`src/rtl/pipe_retire_monitor_if.sv`:
```
// Issue/retire bus between a pipeline and its retire monitor.
// The master side drives issue/retire/kill; the slave (monitor) reports status.
interface pipe_retire_monitor_if #(
  parameter int unsigned XLEN  = 32,
  parameter int unsigned DEPTH = 8,
  parameter int unsigned CNT_W = 32
);
  localparam int unsigned OCC_W = $clog2(DEPTH) + 1;

  logic             issue_valid_i;
  logic [XLEN-1:0]  issue_pc_i;
  logic             retire_valid_i;
  logic             kill_i;

  logic             retire_valid_o;
  logic [XLEN-1:0]  retire_pc_o;
  logic [OCC_W-1:0] occupancy_o;
  logic [CNT_W-1:0] retired_cnt_o;
  logic             err_overflow_o;
  logic             err_underflow_o;
  logic             err_protocol_o;
  logic             err_hang_o;
  logic             err_any_o;

  modport master (
    output issue_valid_i, issue_pc_i, retire_valid_i, kill_i,
    input  retire_valid_o, retire_pc_o, occupancy_o, retired_cnt_o,
    input  err_overflow_o, err_underflow_o, err_protocol_o, err_hang_o, err_any_o
  );

  modport slave (
    input  issue_valid_i, issue_pc_i, retire_valid_i, kill_i,
    output retire_valid_o, retire_pc_o, occupancy_o, retired_cnt_o,
    output err_overflow_o, err_underflow_o, err_protocol_o, err_hang_o, err_any_o
  );
endinterface

```
`src/rtl/pipe_retire_monitor.sv`:
```
// In-order retire monitor: tracks in-flight PCs in a FIFO, reports retired PCs,
// counts retires and raises sticky overflow/underflow/protocol/hang flags.
module pipe_retire_monitor #(
  parameter int unsigned XLEN    = 32,
  parameter int unsigned DEPTH   = 8,
  parameter int unsigned TIMEOUT = 64,
  parameter int unsigned CNT_W   = 32
) (
  input logic                   clk_i,
  input logic                   reset_i,
  pipe_retire_monitor_if.slave  bus
);

  localparam int unsigned PTR_W = $clog2(DEPTH);
  localparam int unsigned OCC_W = PTR_W + 1;
  localparam int unsigned WD_W  = $clog2(TIMEOUT + 1);

  localparam logic [OCC_W-1:0] FULL_CNT = OCC_W'(DEPTH);
  localparam logic [WD_W-1:0]  WD_MAX   = WD_W'(TIMEOUT);

  logic [XLEN-1:0]  r_mem [DEPTH];
  logic [PTR_W-1:0] r_wr_ptr;
  logic [PTR_W-1:0] r_rd_ptr;
  logic [OCC_W-1:0] r_count;
  logic [WD_W-1:0]  r_wd;
  logic             r_retire_valid;
  logic [XLEN-1:0]  r_retire_pc;
  logic [CNT_W-1:0] r_retired_cnt;
  logic             r_err_overflow;
  logic             r_err_underflow;
  logic             r_err_protocol;
  logic             r_err_hang;

  logic w_empty;
  logic w_full;
  logic w_pop;
  logic w_push;
  logic w_overflow;
  logic w_underflow;
  logic w_protocol;

  // Decode this cycle's push/pop and error conditions.
  always_comb begin
    w_empty     = (r_count == '0);
    w_full      = (r_count == FULL_CNT);
    // Exactly one of retire/kill pops; both together is a protocol error, never a pop.
    w_pop       = (bus.retire_valid_i ^ bus.kill_i) && !w_empty;
    // A same-cycle pop frees a slot, so a full FIFO can still accept.
    w_push      = bus.issue_valid_i && (!w_full || w_pop);
    w_overflow  = bus.issue_valid_i && !w_push;
    w_underflow = (bus.retire_valid_i || bus.kill_i) && w_empty;
    w_protocol  = bus.retire_valid_i && bus.kill_i;
  end

  // PC storage; contents are don't-care outside the occupied window, so no reset.
  always_ff @(posedge clk_i) begin
    if (!reset_i && w_push) begin
      r_mem[r_wr_ptr] <= bus.issue_pc_i;
    end
  end

  // Pointers and occupancy; pointers wrap naturally since DEPTH is a power of two.
  always_ff @(posedge clk_i) begin
    if (reset_i) begin
      r_wr_ptr <= '0;
      r_rd_ptr <= '0;
      r_count  <= '0;
    end else begin
      if (w_push) r_wr_ptr <= r_wr_ptr + PTR_W'(1);
      if (w_pop)  r_rd_ptr <= r_rd_ptr + PTR_W'(1);
      if (w_push && !w_pop)      r_count <= r_count + OCC_W'(1);
      else if (w_pop && !w_push) r_count <= r_count - OCC_W'(1);
    end
  end

  // Watchdog: counts cycles with work in flight but no progress, saturating at TIMEOUT.
  always_ff @(posedge clk_i) begin
    if (reset_i) begin
      r_wd <= '0;
    end else if (w_empty || w_pop) begin
      r_wd <= '0;
    end else if (r_wd != WD_MAX) begin
      r_wd <= r_wd + WD_W'(1);
    end
  end

  // Retire report: one-cycle pulse with the popped PC; kills are silent.
  always_ff @(posedge clk_i) begin
    if (reset_i) begin
      r_retire_valid <= 1'b0;
      r_retire_pc    <= '0;
      r_retired_cnt  <= '0;
    end else begin
      r_retire_valid <= w_pop && bus.retire_valid_i;
      if (w_pop && bus.retire_valid_i) begin
        r_retire_pc <= r_mem[r_rd_ptr];
        if (r_retired_cnt != '1) r_retired_cnt <= r_retired_cnt + CNT_W'(1);
      end
    end
  end

  // Sticky error flags; they never gate the datapath.
  always_ff @(posedge clk_i) begin
    if (reset_i) begin
      r_err_overflow  <= 1'b0;
      r_err_underflow <= 1'b0;
      r_err_protocol  <= 1'b0;
      r_err_hang      <= 1'b0;
    end else begin
      if (w_overflow)      r_err_overflow  <= 1'b1;
      if (w_underflow)     r_err_underflow <= 1'b1;
      if (w_protocol)      r_err_protocol  <= 1'b1;
      if (r_wd == WD_MAX)  r_err_hang      <= 1'b1;
    end
  end

  assign bus.retire_valid_o  = r_retire_valid;
  assign bus.retire_pc_o     = r_retire_pc;
  assign bus.occupancy_o     = r_count;
  assign bus.retired_cnt_o   = r_retired_cnt;
  assign bus.err_overflow_o  = r_err_overflow;
  assign bus.err_underflow_o = r_err_underflow;
  assign bus.err_protocol_o  = r_err_protocol;
  assign bus.err_hang_o      = r_err_hang;
  assign bus.err_any_o       = r_err_overflow | r_err_underflow | r_err_protocol | r_err_hang;

endmodule

```
`src/flat_wrapper.sv`:
```
// flat-port wrapper written by rule: the top's interface ports become plain ports
module pipe_retire_monitor_flat 
#(
  parameter int unsigned XLEN    = 32,
  parameter int unsigned DEPTH   = 8,
  parameter int unsigned TIMEOUT = 64,
  parameter int unsigned CNT_W   = 32
)
  (clk_i, reset_i, bus_issue_valid_i, bus_issue_pc_i, bus_retire_valid_i, bus_kill_i, bus_retire_valid_o, bus_retire_pc_o, bus_occupancy_o, bus_retired_cnt_o, bus_err_overflow_o, bus_err_underflow_o, bus_err_protocol_o, bus_err_hang_o, bus_err_any_o);
  pipe_retire_monitor_if #(.XLEN(XLEN), .DEPTH(DEPTH), .CNT_W(CNT_W)) bus_i ();
  input logic clk_i;
  input logic reset_i;
  input wire logic [$bits(bus_i.issue_valid_i)-1:0] bus_issue_valid_i;
  input wire logic [$bits(bus_i.issue_pc_i)-1:0] bus_issue_pc_i;
  input wire logic [$bits(bus_i.retire_valid_i)-1:0] bus_retire_valid_i;
  input wire logic [$bits(bus_i.kill_i)-1:0] bus_kill_i;
  output wire logic [$bits(bus_i.retire_valid_o)-1:0] bus_retire_valid_o;
  output wire logic [$bits(bus_i.retire_pc_o)-1:0] bus_retire_pc_o;
  output wire logic [$bits(bus_i.occupancy_o)-1:0] bus_occupancy_o;
  output wire logic [$bits(bus_i.retired_cnt_o)-1:0] bus_retired_cnt_o;
  output wire logic [$bits(bus_i.err_overflow_o)-1:0] bus_err_overflow_o;
  output wire logic [$bits(bus_i.err_underflow_o)-1:0] bus_err_underflow_o;
  output wire logic [$bits(bus_i.err_protocol_o)-1:0] bus_err_protocol_o;
  output wire logic [$bits(bus_i.err_hang_o)-1:0] bus_err_hang_o;
  output wire logic [$bits(bus_i.err_any_o)-1:0] bus_err_any_o;
  assign bus_i.issue_valid_i = bus_issue_valid_i;
  assign bus_i.issue_pc_i = bus_issue_pc_i;
  assign bus_i.retire_valid_i = bus_retire_valid_i;
  assign bus_i.kill_i = bus_kill_i;
  assign bus_retire_valid_o = bus_i.retire_valid_o;
  assign bus_retire_pc_o = bus_i.retire_pc_o;
  assign bus_occupancy_o = bus_i.occupancy_o;
  assign bus_retired_cnt_o = bus_i.retired_cnt_o;
  assign bus_err_overflow_o = bus_i.err_overflow_o;
  assign bus_err_underflow_o = bus_i.err_underflow_o;
  assign bus_err_protocol_o = bus_i.err_protocol_o;
  assign bus_err_hang_o = bus_i.err_hang_o;
  assign bus_err_any_o = bus_i.err_any_o;
  pipe_retire_monitor #(.XLEN(XLEN), .DEPTH(DEPTH), .TIMEOUT(TIMEOUT), .CNT_W(CNT_W)) u_core (.clk_i(clk_i), .reset_i(reset_i), .bus(bus_i));
endmodule
```
`config.mk`:
```
export PLATFORM = ihp-sg13g2
export DESIGN_NAME = pipe_retire_monitor_flat
export DESIGN_NICKNAME = d
export VERILOG_FILES = /design/src/rtl/pipe_retire_monitor_if.sv /design/src/rtl/pipe_retire_monitor.sv /design/src/flat_wrapper.sv
export SDC_FILE = /design/constraint.sdc
export NUM_CORES = 1
export LEC_CHECK = 0
export ABC_AREA = 1
export BUFFER_PORTS_ARGS = -buffer_cell sg13g2_buf_2
export CORE_ASPECT_RATIO = 0.8
export CORE_MARGIN = 24
export CORE_UTILIZATION = 43
export DETAILED_ROUTE_END_ITERATION = 8
export MAX_ROUTING_LAYER = Metal4
export PLACE_DENSITY = 0.7
export SYNTH_ARGS = -nofsm -noshare
export SYNTH_HDL_FRONTEND = slang
export SYNTH_SLANG_ARGS = --single-unit
```
`constraint.sdc`:
```
create_clock -name clk_i -period 1.55 [get_ports clk_i]
set_input_delay 0.31 -clock clk_i [delete_from_list [all_inputs] [get_ports clk_i]]
set_output_delay 0.31 -clock clk_i [all_outputs]
set_load 0.05 [all_outputs]
```
* Word-level counts from Yosys, hierarchy flattened
Memories as Yosys holds them, arrays and structs flattened. A register that Yosys moved wholly into a read port is not among the register bits.
Cells that the tools add are included.
Widths: inputs -> output; s select.
** Storage, ports and cells
- Memories :: 1
- Bits in latches :: 0
- Flip-flop bits (word level) :: 54
- Memory bits (read-only) :: 0
- Output and inout port bits :: 74
- Input port bits :: 37
- Bits in writable memories :: 256
- Logic and storage cells :: 50
** Cells by class
- Multiplexer cells :: 4
- Equal/unequal tests :: 4
- Add/sub/neg operators :: 6
- Shift operators :: 0
- Multipliers :: 0
- Bitwise logic cells :: 4
- Order comparisons :: 0
- Reduce and logical (&&, ||, !) cells :: 21
- Divide/modulo/power cells :: 0
** Memories
- u_core.r_mem :: words 8, bits a word 32, read ports 1, clocked after Yosys merged registers in 1, write ports 1, line pipe_retire_monitor.sv:21 : logic [XLEN-1:0] r_mem [DEPTH];
** Operators with widths (number)
- $add 32x1->32 const B :: 1
- $ne 32x32->1 const B :: 1
- $logic_and 1x1->1 :: 9
- $mux 4 :: 2
- $add 7x1->7 const B :: 1
- $eq 7x7->1 const B :: 1
- $ne 7x7->1 const B :: 1
- $add 3x1->3 const B :: 2
- $logic_not 1->1 :: 5
- $add 4x1->4 const B :: 1
- $eq 4x4->1 const B :: 1
- $logic_not 4->1 :: 1
- $sub 4x1->4 const B :: 1
- $logic_or 1x1->1 :: 3
- $or 1x1->1 :: 3
- $mux 1 :: 2
- $reduce_and 2->1 :: 1
- $reduce_bool 2->1 :: 1
- $reduce_or 2->1 :: 1
- $xor 1x1->1 :: 1

* Depth between registers and ports, before layout
Gate-level depths: netlist (run 1).
- Word-level depth :: 9
- Depth in mapped cells :: 17
- Depth with buffers taken out :: 14

* Worst setup path before layout (run 1)
No wires, ideal clock.
- Path kind :: register to register
- Start :: reg u_core.r_retired_cnt[0], in the netlist u_core.bus.retired_cnt_o[0]
- End :: reg u_core.r_retired_cnt[0], in the netlist u_core.bus.retired_cnt_o[0]
- Setup slack :: -283 ps
- Arrival time :: 1708 ps
- Stages on the path, launching flop included :: 16
- Library setup time :: 125 ps
- Buffers on the path :: 4
- Period minus slack after synthesis :: 1833 ps
- Data required time :: 1425 ps
- Cells stage by stage :: dfrbpq_1 nand2_2 nor2_2 nand4_1 buf_4 nor3_2 nand3_1 buf_4 nor3_2 nand3_1 buf_4 nand2_2 inv_4 buf_8 nor2_2 nor3_2
** On the way
- Cells in the longest elaborated chain, start to end :: 2
- Elaborated cells between the ends (all ways) :: 3
- Those cells by class :: add/sub: 1; eq/ne: 1; reduce/logical: 1
** RTL lines
- from (decl) :: line pipe_retire_monitor.sv:28 : logic [CNT_W-1:0] r_retired_cnt;
- from (signal assigned) :: line pipe_retire_monitor.sv:97 : if (r_retired_cnt != '1) r_retired_cnt <= r_retired_cnt + CNT_W'(1);
- branches (longest 2 deep; another with $add 32x1->32)
Parallel ways; which one is timed is not known.
A chain may end at the register's enable or synchronous reset.

* Final worst setup path (run 1)
- Start :: reg u_core.r_retired_cnt[3], in the netlist u_core.bus.retired_cnt_o[3]
- End :: reg u_core.r_retired_cnt[24], in the netlist u_core.bus.retired_cnt_o[24]
Same word-level chain as after synthesis.

==> results of run 1 <==
## registers in the layout, summed over array words and instances, names as in the netlist
signal	count
u_core.bus.err_hang_o	1
u_core.bus.err_overflow_o	1
u_core.bus.err_protocol_o	1
u_core.bus.err_underflow_o	1
u_core.bus.occupancy_o	4
u_core.bus.retire_pc_o	32
u_core.bus.retire_valid_o	1
u_core.bus.retired_cnt_o	32
u_core.r_mem	256
u_core.r_rd_ptr	3
u_core.r_wd	7
u_core.r_wr_ptr	3
## how the worst min path moves through the flow
stage / start / to / cells after the start / slack (ns)
global placement: u_core.r_mem[1][4] / u_core.r_mem[1][4] / 2 / 0.27
global route: bus_issue_valid_i / u_core.bus.err_overflow_o / 3 / 0.22
finish: bus_issue_valid_i / u_core.bus.err_overflow_o / 3 / 0.24
CTS: bus_issue_valid_i / u_core.bus.err_overflow_o / 3 / 0.21
detailed placement: u_core.r_mem[4][24] / u_core.r_mem[4][24] / 2 / 0.28
floorplan: u_core.r_mem[0][0] / u_core.r_mem[0][0] / 2 / 0.27
## synthesized netlist by cell type (all sizes together)
cell | count | share of area [%]
inv | 91 | 1.7
nor2 | 88 | 2.3
dfrbpq | 342 | 58
buf | 124 | 3.6
nand3 | 155 | 4.9
a21oi | 142 | 4.8
nor2b | 8 | 0.26
tiehi | 1 | 0.025
a22oi | 21 | 0.79
xnor2 | 8 | 0.40
nand4 | 11 | 0.42
and2 | 4 | 0.13
nor3 | 18 | 0.64
and3 | 1 | 0.044
xor2 | 5 | 0.25
nor4 | 3 | 0.11
nand3b | 1 | 0.044
o21ai | 257 | 8.1
nand2 | 356 | 9.2
nand2b | 115 | 3.6
or3 | 1 | 0.044
a221oi | 8 | 0.40
a21o | 1 | 0.044
## routing by layer
| layer | track usage (%) | wire length, µm | part of all wire, % |
|---|---|---|---|
| Metal2 | 19.6 | 31600 | 54 |
| Metal3 | 13.3 | 25900 | 44 |
| Metal4 | 0.0591 | 1480 | 2.5 |
| Metal5 | - | 0 | 0 |
## report_power, final
part           switching [mW]  internal (mW)
registers               0.672           14.6
clock network            2.65           5.35
logic                    2.74           1.86
total                    6.06           21.8
## cell type report
type	count	area, µm²	area share, %
tie	342	2480	6.76
multi-input combinational	1203	10600	28.8
clock inverter	1	7.26	0.0198
inverter	91	506	1.38
timing repair buffer	379	3810	10.4
clock buffer	57	2590	7.04
sequential	342	16800	45.7
## cells in the final DEF (no fill, tap or decap), types with 24 or more instances in the layout
cell,synthesis,routed
buf_8,3,26
buf_2,12,164
inv_1,90,87
buf_4,3,41
nand3_1,155,155
buf_16,1,58
dfrbpq_1,342,333
nand2_1,336,332
buf_1,105,147
nor2_1,84,79
nand2b_1,115,115
o21ai_1,257,257
tiehi,1,342
nand2_2,20,24
a21oi_1,123,123
## worst register-to-register path, stage by stage, from the launching register on
cell and delay, ns:
dfrbpq_2 0.19, nand2_2 0.06, nor2_2 0.06, nand4_1 0.10, buf_2 0.11, nor3_2 0.10, buf_1 0.10, buf_1 0.11
nand3_1 0.14, buf_1 0.12, nor4_2 0.11, nand3_1 0.14, a21oi_1 0.09
## logic make-up after synthesis
logic type / synth area share, %
buf+inv: 5.32
flops: 58.2
other cells: 0.0252
compound gates: 14.2
xor+xnor: 0.655
simple gates: 21.7
## stage by stage
step	hold slack [ns]	power (mW)	setup slack, ns	util, %
after floorplan	0.266	18.2	-0.174	-
final	0.242	27.9	-0.0240	56.0
after global placement	0.275	19.6	-0.117	51.6
after detailed placement	0.279	19.8	-0.207	51.6
after global routing	0.218	28.9	-0.146	56.0
after CTS	0.206	27.9	-0.0471	55.8
## repair_timing
| action | 4_1_cts | 5_1_grt |
|---|---|---|
| gates resized for setup | 15 | 21 |
| setup endpoints to repair | 29 | 178 |
| pin swaps | 17 | 5 |
| setup buffers | 8 | 5 |
==> run_results.csv, run 1 <==
group,metric,value,unit
status,status,"finished, violations left",
status,violations,"negative setup slack",
sta,finalSetupTns,-0.165,ns
synthesis,netlist_area,28800,µm²
global_routing,antenna_found_initial,0,
clock_tree,clock_tree.buffer_depth,3,
critical_path,path_cells,"nand2_2 -> nor2_2 -> nand4_1 -> buf_2 -> nor3_2 -> buf_1 -> buf_1 -> nand3_1 -> buf_1 -> nor4_2 -> nand3_1 -> a21oi_1",
critical_path,slowest_delay,0.19,ns
detailed_routing,drt_iter0_drc,499,
global_routing,grt_max_degree,9,
sta,fanout_violations,0,
finish,syn2layout_area_growth,27.5,%
sta,worst_slack,-0.0240,ns
clock_tree,clock-sinks,342,
critical_path,crit_required,1.70,ns
critical_path,crit_slowest_cell,"dfrbpq_2",
clock_tree,clock_latency,0.27,ns
critical_path,timing.critical_path.mode_cell,"buf_1",
pwr,p_leak,2030,nW
global_routing,grt_pass1_wl,91.9,mm
synthesis,ys_seq_elements,342,
critical_path,r2r_cells,12,
sta,hold_viol,0,
place,gp_congestion,0.586,
critical_path,cp-start-kind,"flop",
clock_tree,htree_levels,3,
critical_path,crit_end,"u_core.bus.retired_cnt_o[24]",
finish,fin_nets,2448,
floorplanning,die-width,337,µm
critical_path,cp.arrival,1.72,ns
clock_tree,cts_tree,"built",
floorplanning,num_rows,60,
floorplanning,well_tap_count,0,
synthesis,syn_inst,1761,
critical_path,critical_path_class,"flop to flop",
finish,final_cell_area,36700,µm²
critical_path,crit_cells,12,
detailed_routing,wl_per_cell,24.4,µm
critical_path,crit_start,"u_core.bus.retired_cnt_o[3]",
floorplanning,die_h,280,µm
sta,slew_headroom,87.8,%
floorplanning,die-area,94300,µm²
global_routing,grt.overflow.total,0,
clock_tree,path_clk_slew,0.03,ns
sta,maxSlewViolCount,0,
clock_tree,cts-root-buf,"buf_16",
global_routing,grt_usage,11.2,%
clock_tree,hold_buffers,0,
synthesis,ys_seq_area_share,58.2,%
sta,max_freq,635,MHz
critical_path,cp_max_fo,4,
pwr,irDropWorstVdd,15.6,mV
floorplanning,ios,111,
synthesis,synth_cell_type_count,33,
floorplanning,initial_core_util,44.0,%
place,dp_cells,2345,
sta,skew,0.00563,ns
synthesis,ys_warn_count,1,
clock_tree,cts_made_buffers,52,
pwr,pwr_density_cell,759,nW/µm²
place,dp_hpwl,44.6,mm
floorplanning,core-area,65500,µm²
worst_hold_path,worstHoldPathType,"primary input to flop",
detailed_routing,drtPass1Iterations,5,
detailed_routing,routed_wl,59.0,mm
critical_path,critPathCaptureType,"flop",
critical_path,cp_top_family,"simple AND/OR/NAND/NOR gates",
flow_run,cap_violations,0,
critical_path,reg2reg_from,"u_core.bus.retired_cnt_o[3]",
sta,fin_crit,1.57,ns
global_routing,grt_pass1_vias,13819,
critical_path,crit_buf_inv,4,
synthesis,syn_area_per_cell,16.4,µm²
finish,drive_gt1_share,14.9,%
sta,tightest_slew,0.306,ns
finish,finalNonFillerCells,2415,
finish,diodes,0,
detailed_routing,ant_nets,0,
place,dpl_cell_area,33800,µm²
sta,rsz0062_at_grt,"yes",
place,io_buffers,110,
sta,setup_viol,12,
finish,n_fill_cell,3525,
critical_path,reg2reg_to,"u_core.bus.retired_cnt_o[24]",
sta,finalCritPeriodShare,102,%
critical_path,r2r_slack,-0.02,ns
detailed_routing,avgViaCountPerCell,5.58,
detailed_routing,drc,0,
detailed_routing,dr_total_vias,13485,
Power figures use the tool's default switching activity.
==> run 2, diff against run 1 <==
SETUP_SLACK_MARGIN = 0.02   (was unset)
==> run 2 against run 1 <==
The flow now finishes without violations. Largest cell class unchanged. Cell count shrank 0.12%. Worst hold slack lost 0.0023 ns. Power rose by 0.48%. Sequential power is essentially flat. Clock skew about the same. Critical path depth grew 1. Maximum frequency rose by 1.8%. Sequential share of layout area decreased by 0.44 points.
==> run_results.csv, run 2 (synthesis results as in run 1) <==
group,metric,value,unit
place,dpl_cell_area,34100,µm²
sta,setup_viol,0,
finish,regArea,16800,µm²
clock_tree,clock_tree.buffer_depth,3,
finish,final_core_util,56.6,%
sta,fin_hold_ws,0.240,ns
finish,diodes,0,
floorplanning,well_tap_count,0,
floorplanning,core-area,65500,µm²
sta,fin_crit,1.55,ns
status,status,"complete, no violations",
floorplanning,die_h,280,µm
global_routing,grt.overflow.total,0,
worst_hold_path,worstHoldPathType,"primary input to flop",
sta,max_freq,647,MHz
critical_path,crit_slowest_cell,"dfrbpq_2",
sta,skew,0.00520,ns
finish,n_fill_cell,3561,
critical_path,cp.arrival,1.70,ns
global_routing,grt_usage,11.3,%
pwr,fin_total_pwr,28.0,mW
global_routing,grt_pass1_vias,13752,
clock_tree,cts_made_buffers,52,
floorplanning,die-area,94300,µm²
place,place_ws,-0.470,ns
critical_path,crit_required,1.70,ns
critical_path,critical_path_class,"flop to flop",
place,dp_hpwl,45.0,mm
clock_tree,path_clk_slew,0.03,ns
global_routing,use_metal4,0.0454,%
clock_tree,clock-sinks,342,
critical_path,path_cells,"nand2_2 -> nor2_2 -> nand4_1 -> buf_4 -> nor3_2 -> nand3_1 -> nor3_2 -> nand3_1 -> nand2_2 -> buf_8 -> buf_16 -> o21ai_1 -> nor2_1",
clock_tree,cts-root-buf,"buf_16",
sta,maxSlewViolCount,0,
floorplanning,ios,111,
finish,drive_gt1_share,16.1,%
critical_path,cp_max_fo,7,
sta,finalCritPeriodShare,99.8,%
clock_tree,clock_latency,0.27,ns
detailed_routing,avgViaCountPerCell,5.57,
place,gp_congestion,0.591,
clock_tree,cts_tree,"built",
critical_path,cp-start-kind,"flop",
detailed_routing,drtPass1Iterations,4,
finish,multi_input_comb_area,10600,µm²
global_routing,gr-max-usage-layer,"Metal2",
place,io_buffers,110,
detailed_routing,dr_total_vias,13441,
detailed_routing,ant_nets,0,
finish,fin_nets,2445,
sta,tightest_slew,0.295,ns
finish,syn2layout_area_growth,28.7,%
detailed_routing,wl_per_cell,24.8,µm
detailed_routing,drt_iter0_drc,542,
sta,slew_headroom,88.3,%
finish,layout_common_cells,"tiehi (342), dfrbpq_1 (332), nand2_1 (331)",
clock_tree,htree_levels,3,
finish,final_cell_area,37100,µm²
global_routing,gr-usage-metal2,20.1,%
floorplanning,num_rows,60,
global_routing,grt_util_metal3,13.2,%
pwr,pwr_density_cell,755,nW/µm²
sta,hold_viol,0,
sta,fanout_violations,0,
floorplanning,initial_core_util,44.0,%
pwr,p_leak,2000,nW
global_routing,grt_max_degree,9,
finish,largest_reg_flops,256,
floorplanning,die-width,337,µm
critical_path,critPathCaptureType,"flop",
clock_tree,hold_buffers,0,
critical_path,slowest_delay,0.19,ns
sta,worst_slack,0.00386,ns
pwr,irDropWorstVdd,21.9,mV
global_routing,antenna_found_initial,0,
finish,regMostFlops,"u_core.r_mem",
finish,final_common_cell,"tiehi",
sta,rsz0062_at_grt,"yes",
flow_run,cap_violations,0,
detailed_routing,drc,0,
global_routing,grt_pass1_wl,92.4,mm
detailed_routing,routed_wl,59.8,mm
## run 2: routing by layer
metal / share of wire, % / routed length [µm] / up-vias
Metal5: 0 / 0 / -
Metal4: 2.6 / 1560 / 0
Metal3: 44 / 26000 / 284
Metal2: 54 / 32200 / 6059
Metal1: - / - / 7098
## run 2: what timing repair did
| action | 4_1_cts | 5_1_grt |
|---|---|---|
| setup buffers | 4 | 7 |
| gates resized for setup | 9 | 33 |
| endpoints found under the setup margin | 84 | 235 |
| pin swaps | 3 | 13 |
| cloned | 0 | 0 |
## run 2: area by class of cell
| cell class | instances | share of cell area, % |
|---|---|---|
| tie | 342 | 6.69 |
| clock inverter | 1 | 0.0196 |
| timing repair buffer | 376 | 11.2 |
| multi-input combinational | 1203 | 28.5 |
| sequential | 342 | 45.2 |
| clock buffer | 57 | 6.97 |
| inverter | 91 | 1.36 |
## run 2: path summary, 6_finish.rpt
path                                       to                   startpoint  depth (start not counted)  slack (ns)
hold reg to reg           u_core.r_mem[5][23]          u_core.r_mem[5][23]                          2        0.28
hold / removal      u_core.bus.err_overflow_o            bus_issue_valid_i                          3        0.24
setup reg to reg  u_core.bus.retired_cnt_o[8]  u_core.bus.retired_cnt_o[1]                         13       0.004
setup / recovery  u_core.bus.retired_cnt_o[8]  u_core.bus.retired_cnt_o[1]                         13       0.004
## run 2: metrics by stage
stage / setup TNS [ns] / instances
finish: 0 / 2412
CTS: -0.0200 / 2405
floorplan: -3.97 / 2102
global route: -2.70 / 2412
global placement: -20.26 / 2340
detailed placement: -32.70 / 2343
## run 2: critical path, delay by kind of cell (launching register included)
kind                   cells  cell delay (ns)
AOI/OAI and AO/OA          1             0.07
buffers and inverters      3             0.29
DFF                        1             0.19
and+or+nand+nor            9             0.87
## run 2: power breakdown
| group | total, mW | internal, mW | switching, mW |
|---|---|---|---|
| sequential | 15.3 | 14.6 | 0.687 |
| combinational | 4.73 | 1.94 | 2.78 |
| clock | 7.99 | 5.35 | 2.64 |
==> run 3, diff against run 2 <==
REMOVE_ABC_BUFFERS = 1   (was unset)
==> run 3 against run 2 <==
Maximum frequency is 2.1% higher. Wire length is 0.18% higher. Sequential power hardly changed. Clock skew is 0.0058 ns higher. Die area stayed put. Worst hold slack worse by 0.0019 ns. Global-route usage hardly changed. First-iteration DRC count is 2.0% higher. Power is 0.35% lower.
==> run_results.csv, run 3 (synthesis results as in run 1) <==
group,metric,value,unit
sta,maxSlewViolCount,0,
finish,largest_reg_flops,256,
clock_tree,cts-root-buf,"buf_16",
clock_tree,htree_levels,3,
sta,max_freq,660,MHz
sta,fin_crit,1.51,ns
pwr,pwr_density_cell,752,nW/µm²
finish,drive_gt1_share,15.3,%
floorplanning,die_h,280,µm
detailed_routing,wl_metal2,31.9,mm
status,status,"complete, no violations",
pwr,switching_share,21.9,%
sta,skew,0.0110,ns
finish,final_common_cell,"tiehi",
place,dp_hpwl,44.9,mm
sta,slew_headroom,88.4,%
detailed_routing,routed_wl,59.9,mm
detailed_routing,wl_per_cell,24.7,µm
floorplanning,initial_core_util,44.0,%
sta,finalCritPeriodShare,97.7,%
global_routing,grt.overflow.total,0,
pwr,irDropWorstVdd,15.3,mV
floorplanning,ios,111,
detailed_routing,drt_iter0_drc,553,
global_routing,grt_max_degree,9,
critical_path,cp.arrival,1.67,ns
detailed_routing,metal4WireLength,1.25,mm
global_routing,grt_usage,11.3,%
finish,syn2layout_area_growth,28.8,%
finish,regMostFlops,"u_core.r_mem",
critical_path,critical_path_class,"flop to flop",
pwr,combPwrFrac,16.5,%
sta,setup_viol,0,
clock_tree,path_clk_slew,0.03,ns
global_routing,antenna_found_initial,0,
global_routing,grt_pass1_wl,92.3,mm
sta,hold_viol,0,
floorplanning,die-area,94300,µm²
pwr,p_sw,6.10,mW
sta,rsz0062_at_grt,"yes",
detailed_routing,avgViaCountPerCell,5.52,
floorplanning,core-area,65500,µm²
floorplanning,num_rows,60,
clock_tree,clock_latency,0.28,ns
critical_path,r2r_slack,0.04,ns
pwr,power_frac_clock,28.8,%
clock_tree,cts_made_buffers,52,
global_routing,grt_pass1_vias,13730,
clock_tree,clock_tree.buffer_depth,3,
finish,final_core_util,56.6,%
clock_tree,cts_tree,"built",
finish,layout_common_cells,"tiehi (342), dfrbpq_1 (340), nand2_1 (327)",
worst_hold_path,worstHoldPathType,"primary input to flop",
place,gp_congestion,0.577,
detailed_routing,ant_nets,0,
pwr,internal_power,21.8,mW
sta,fanout_violations,0,
finish,fin_nets,2458,
detailed_routing,drtPass1Iterations,5,
place,io_buffers,110,
critical_path,critPathCaptureType,"flop",
pwr,p_leak,2010,nW
floorplanning,die-width,337,µm
critical_path,r2r_cells,12,
pwr,pwr-share-seq,54.7,%
finish,diodes,0,
detailed_routing,wl_metal3,26.7,mm
clock_tree,clock-sinks,342,
sta,tightest_slew,0.290,ns
detailed_routing,top_layer,"Metal4",
clock_tree,hold_buffers,0,
worst_hold_path,hold-path-cell-count,3,
flow_run,cap_violations,0,
critical_path,cp_max_fo,8,
detailed_routing,dr_total_vias,13381,
detailed_routing,drc,0,
critical_path,cp-start-kind,"flop",
pwr,fin_total_pwr,27.9,mW
critical_path,crit_required,1.70,ns
floorplanning,well_tap_count,0,
==> run 3: final timing paths <==
path | start | endpoint
worst min register to register | u_core.r_mem[5][13] | u_core.r_mem[5][13]
worst max register to register | u_core.bus.retired_cnt_o[0] | u_core.bus.retired_cnt_o[11]
worst min-delay path | bus_issue_valid_i | u_core.bus.err_overflow_o
worst max-delay path | u_core.bus.retired_cnt_o[0] | u_core.bus.retired_cnt_o[11]
==> run 3: critical path, cell delays in order, from the launching register on <==
cell and delay (ns):
dfrbpq_1 0.18, nand2_2 0.07, nor2_2 0.07, nand4_1 0.09, buf_2 0.11, nor3_2 0.10, nand3_1 0.14, nor3_2 0.10
nand3_1 0.13, nand2_2 0.10, buf_4 0.15, o21ai_1 0.07, nor2_1 0.08
==> run 3: area by class of cell <==
type,count,area (µm²)
fillers,3505,28400
flip-flops and latches,342,16800
multi-input cells,1203,10600
repair buffers,389,4170
clock buffers,57,2590
tie cells,342,2480
inverters,91,503
clock inverters,1,7.26
==> run 3: per-stage QoR <==
step	TNS, ns	instance area [µm²]	cells	hold slack (ns)	setup WS [ns]
2_1_floorplan	-302.34	30300	1978	0.266	-1.41
3_3_place_gp	-19.01	34100	2345	0.274	-0.203
3_5_place_dp	-20.76	34100	2345	0.279	-0.199
4_1_cts	-0.375	36900	2421	0.213	-0.0384
5_1_grt	-8.78	37100	2425	0.232	-0.132
6_report	0	37100	2425	0.238	0.0353
==> run 3: timing repair <==
action,CTS,global route
resized for setup,13,38
setup endpoints to repair,92,257
pin swaps,9,9
setup buffers,19,6
==> run 3: routing by layer <==
layer | track usage [%] | vias up
Metal3 | 13.4 | 227
Metal5 | - | -
Metal4 | 0.0136 | 0
Metal2 | 19.9 | 6034
Metal1 | - | 7120
==> run 3: power by group through the flow <==
stage	logic, mW	clock network, mW	registers, mW
finish	4.61	8.03	15.3
global route	5.11	8.43	15.4
CTS	4.54	8.11	15.3
detailed placement	4.49	0	15.3
global placement	4.35	0	15.3
floorplan	2.55	0	15.6
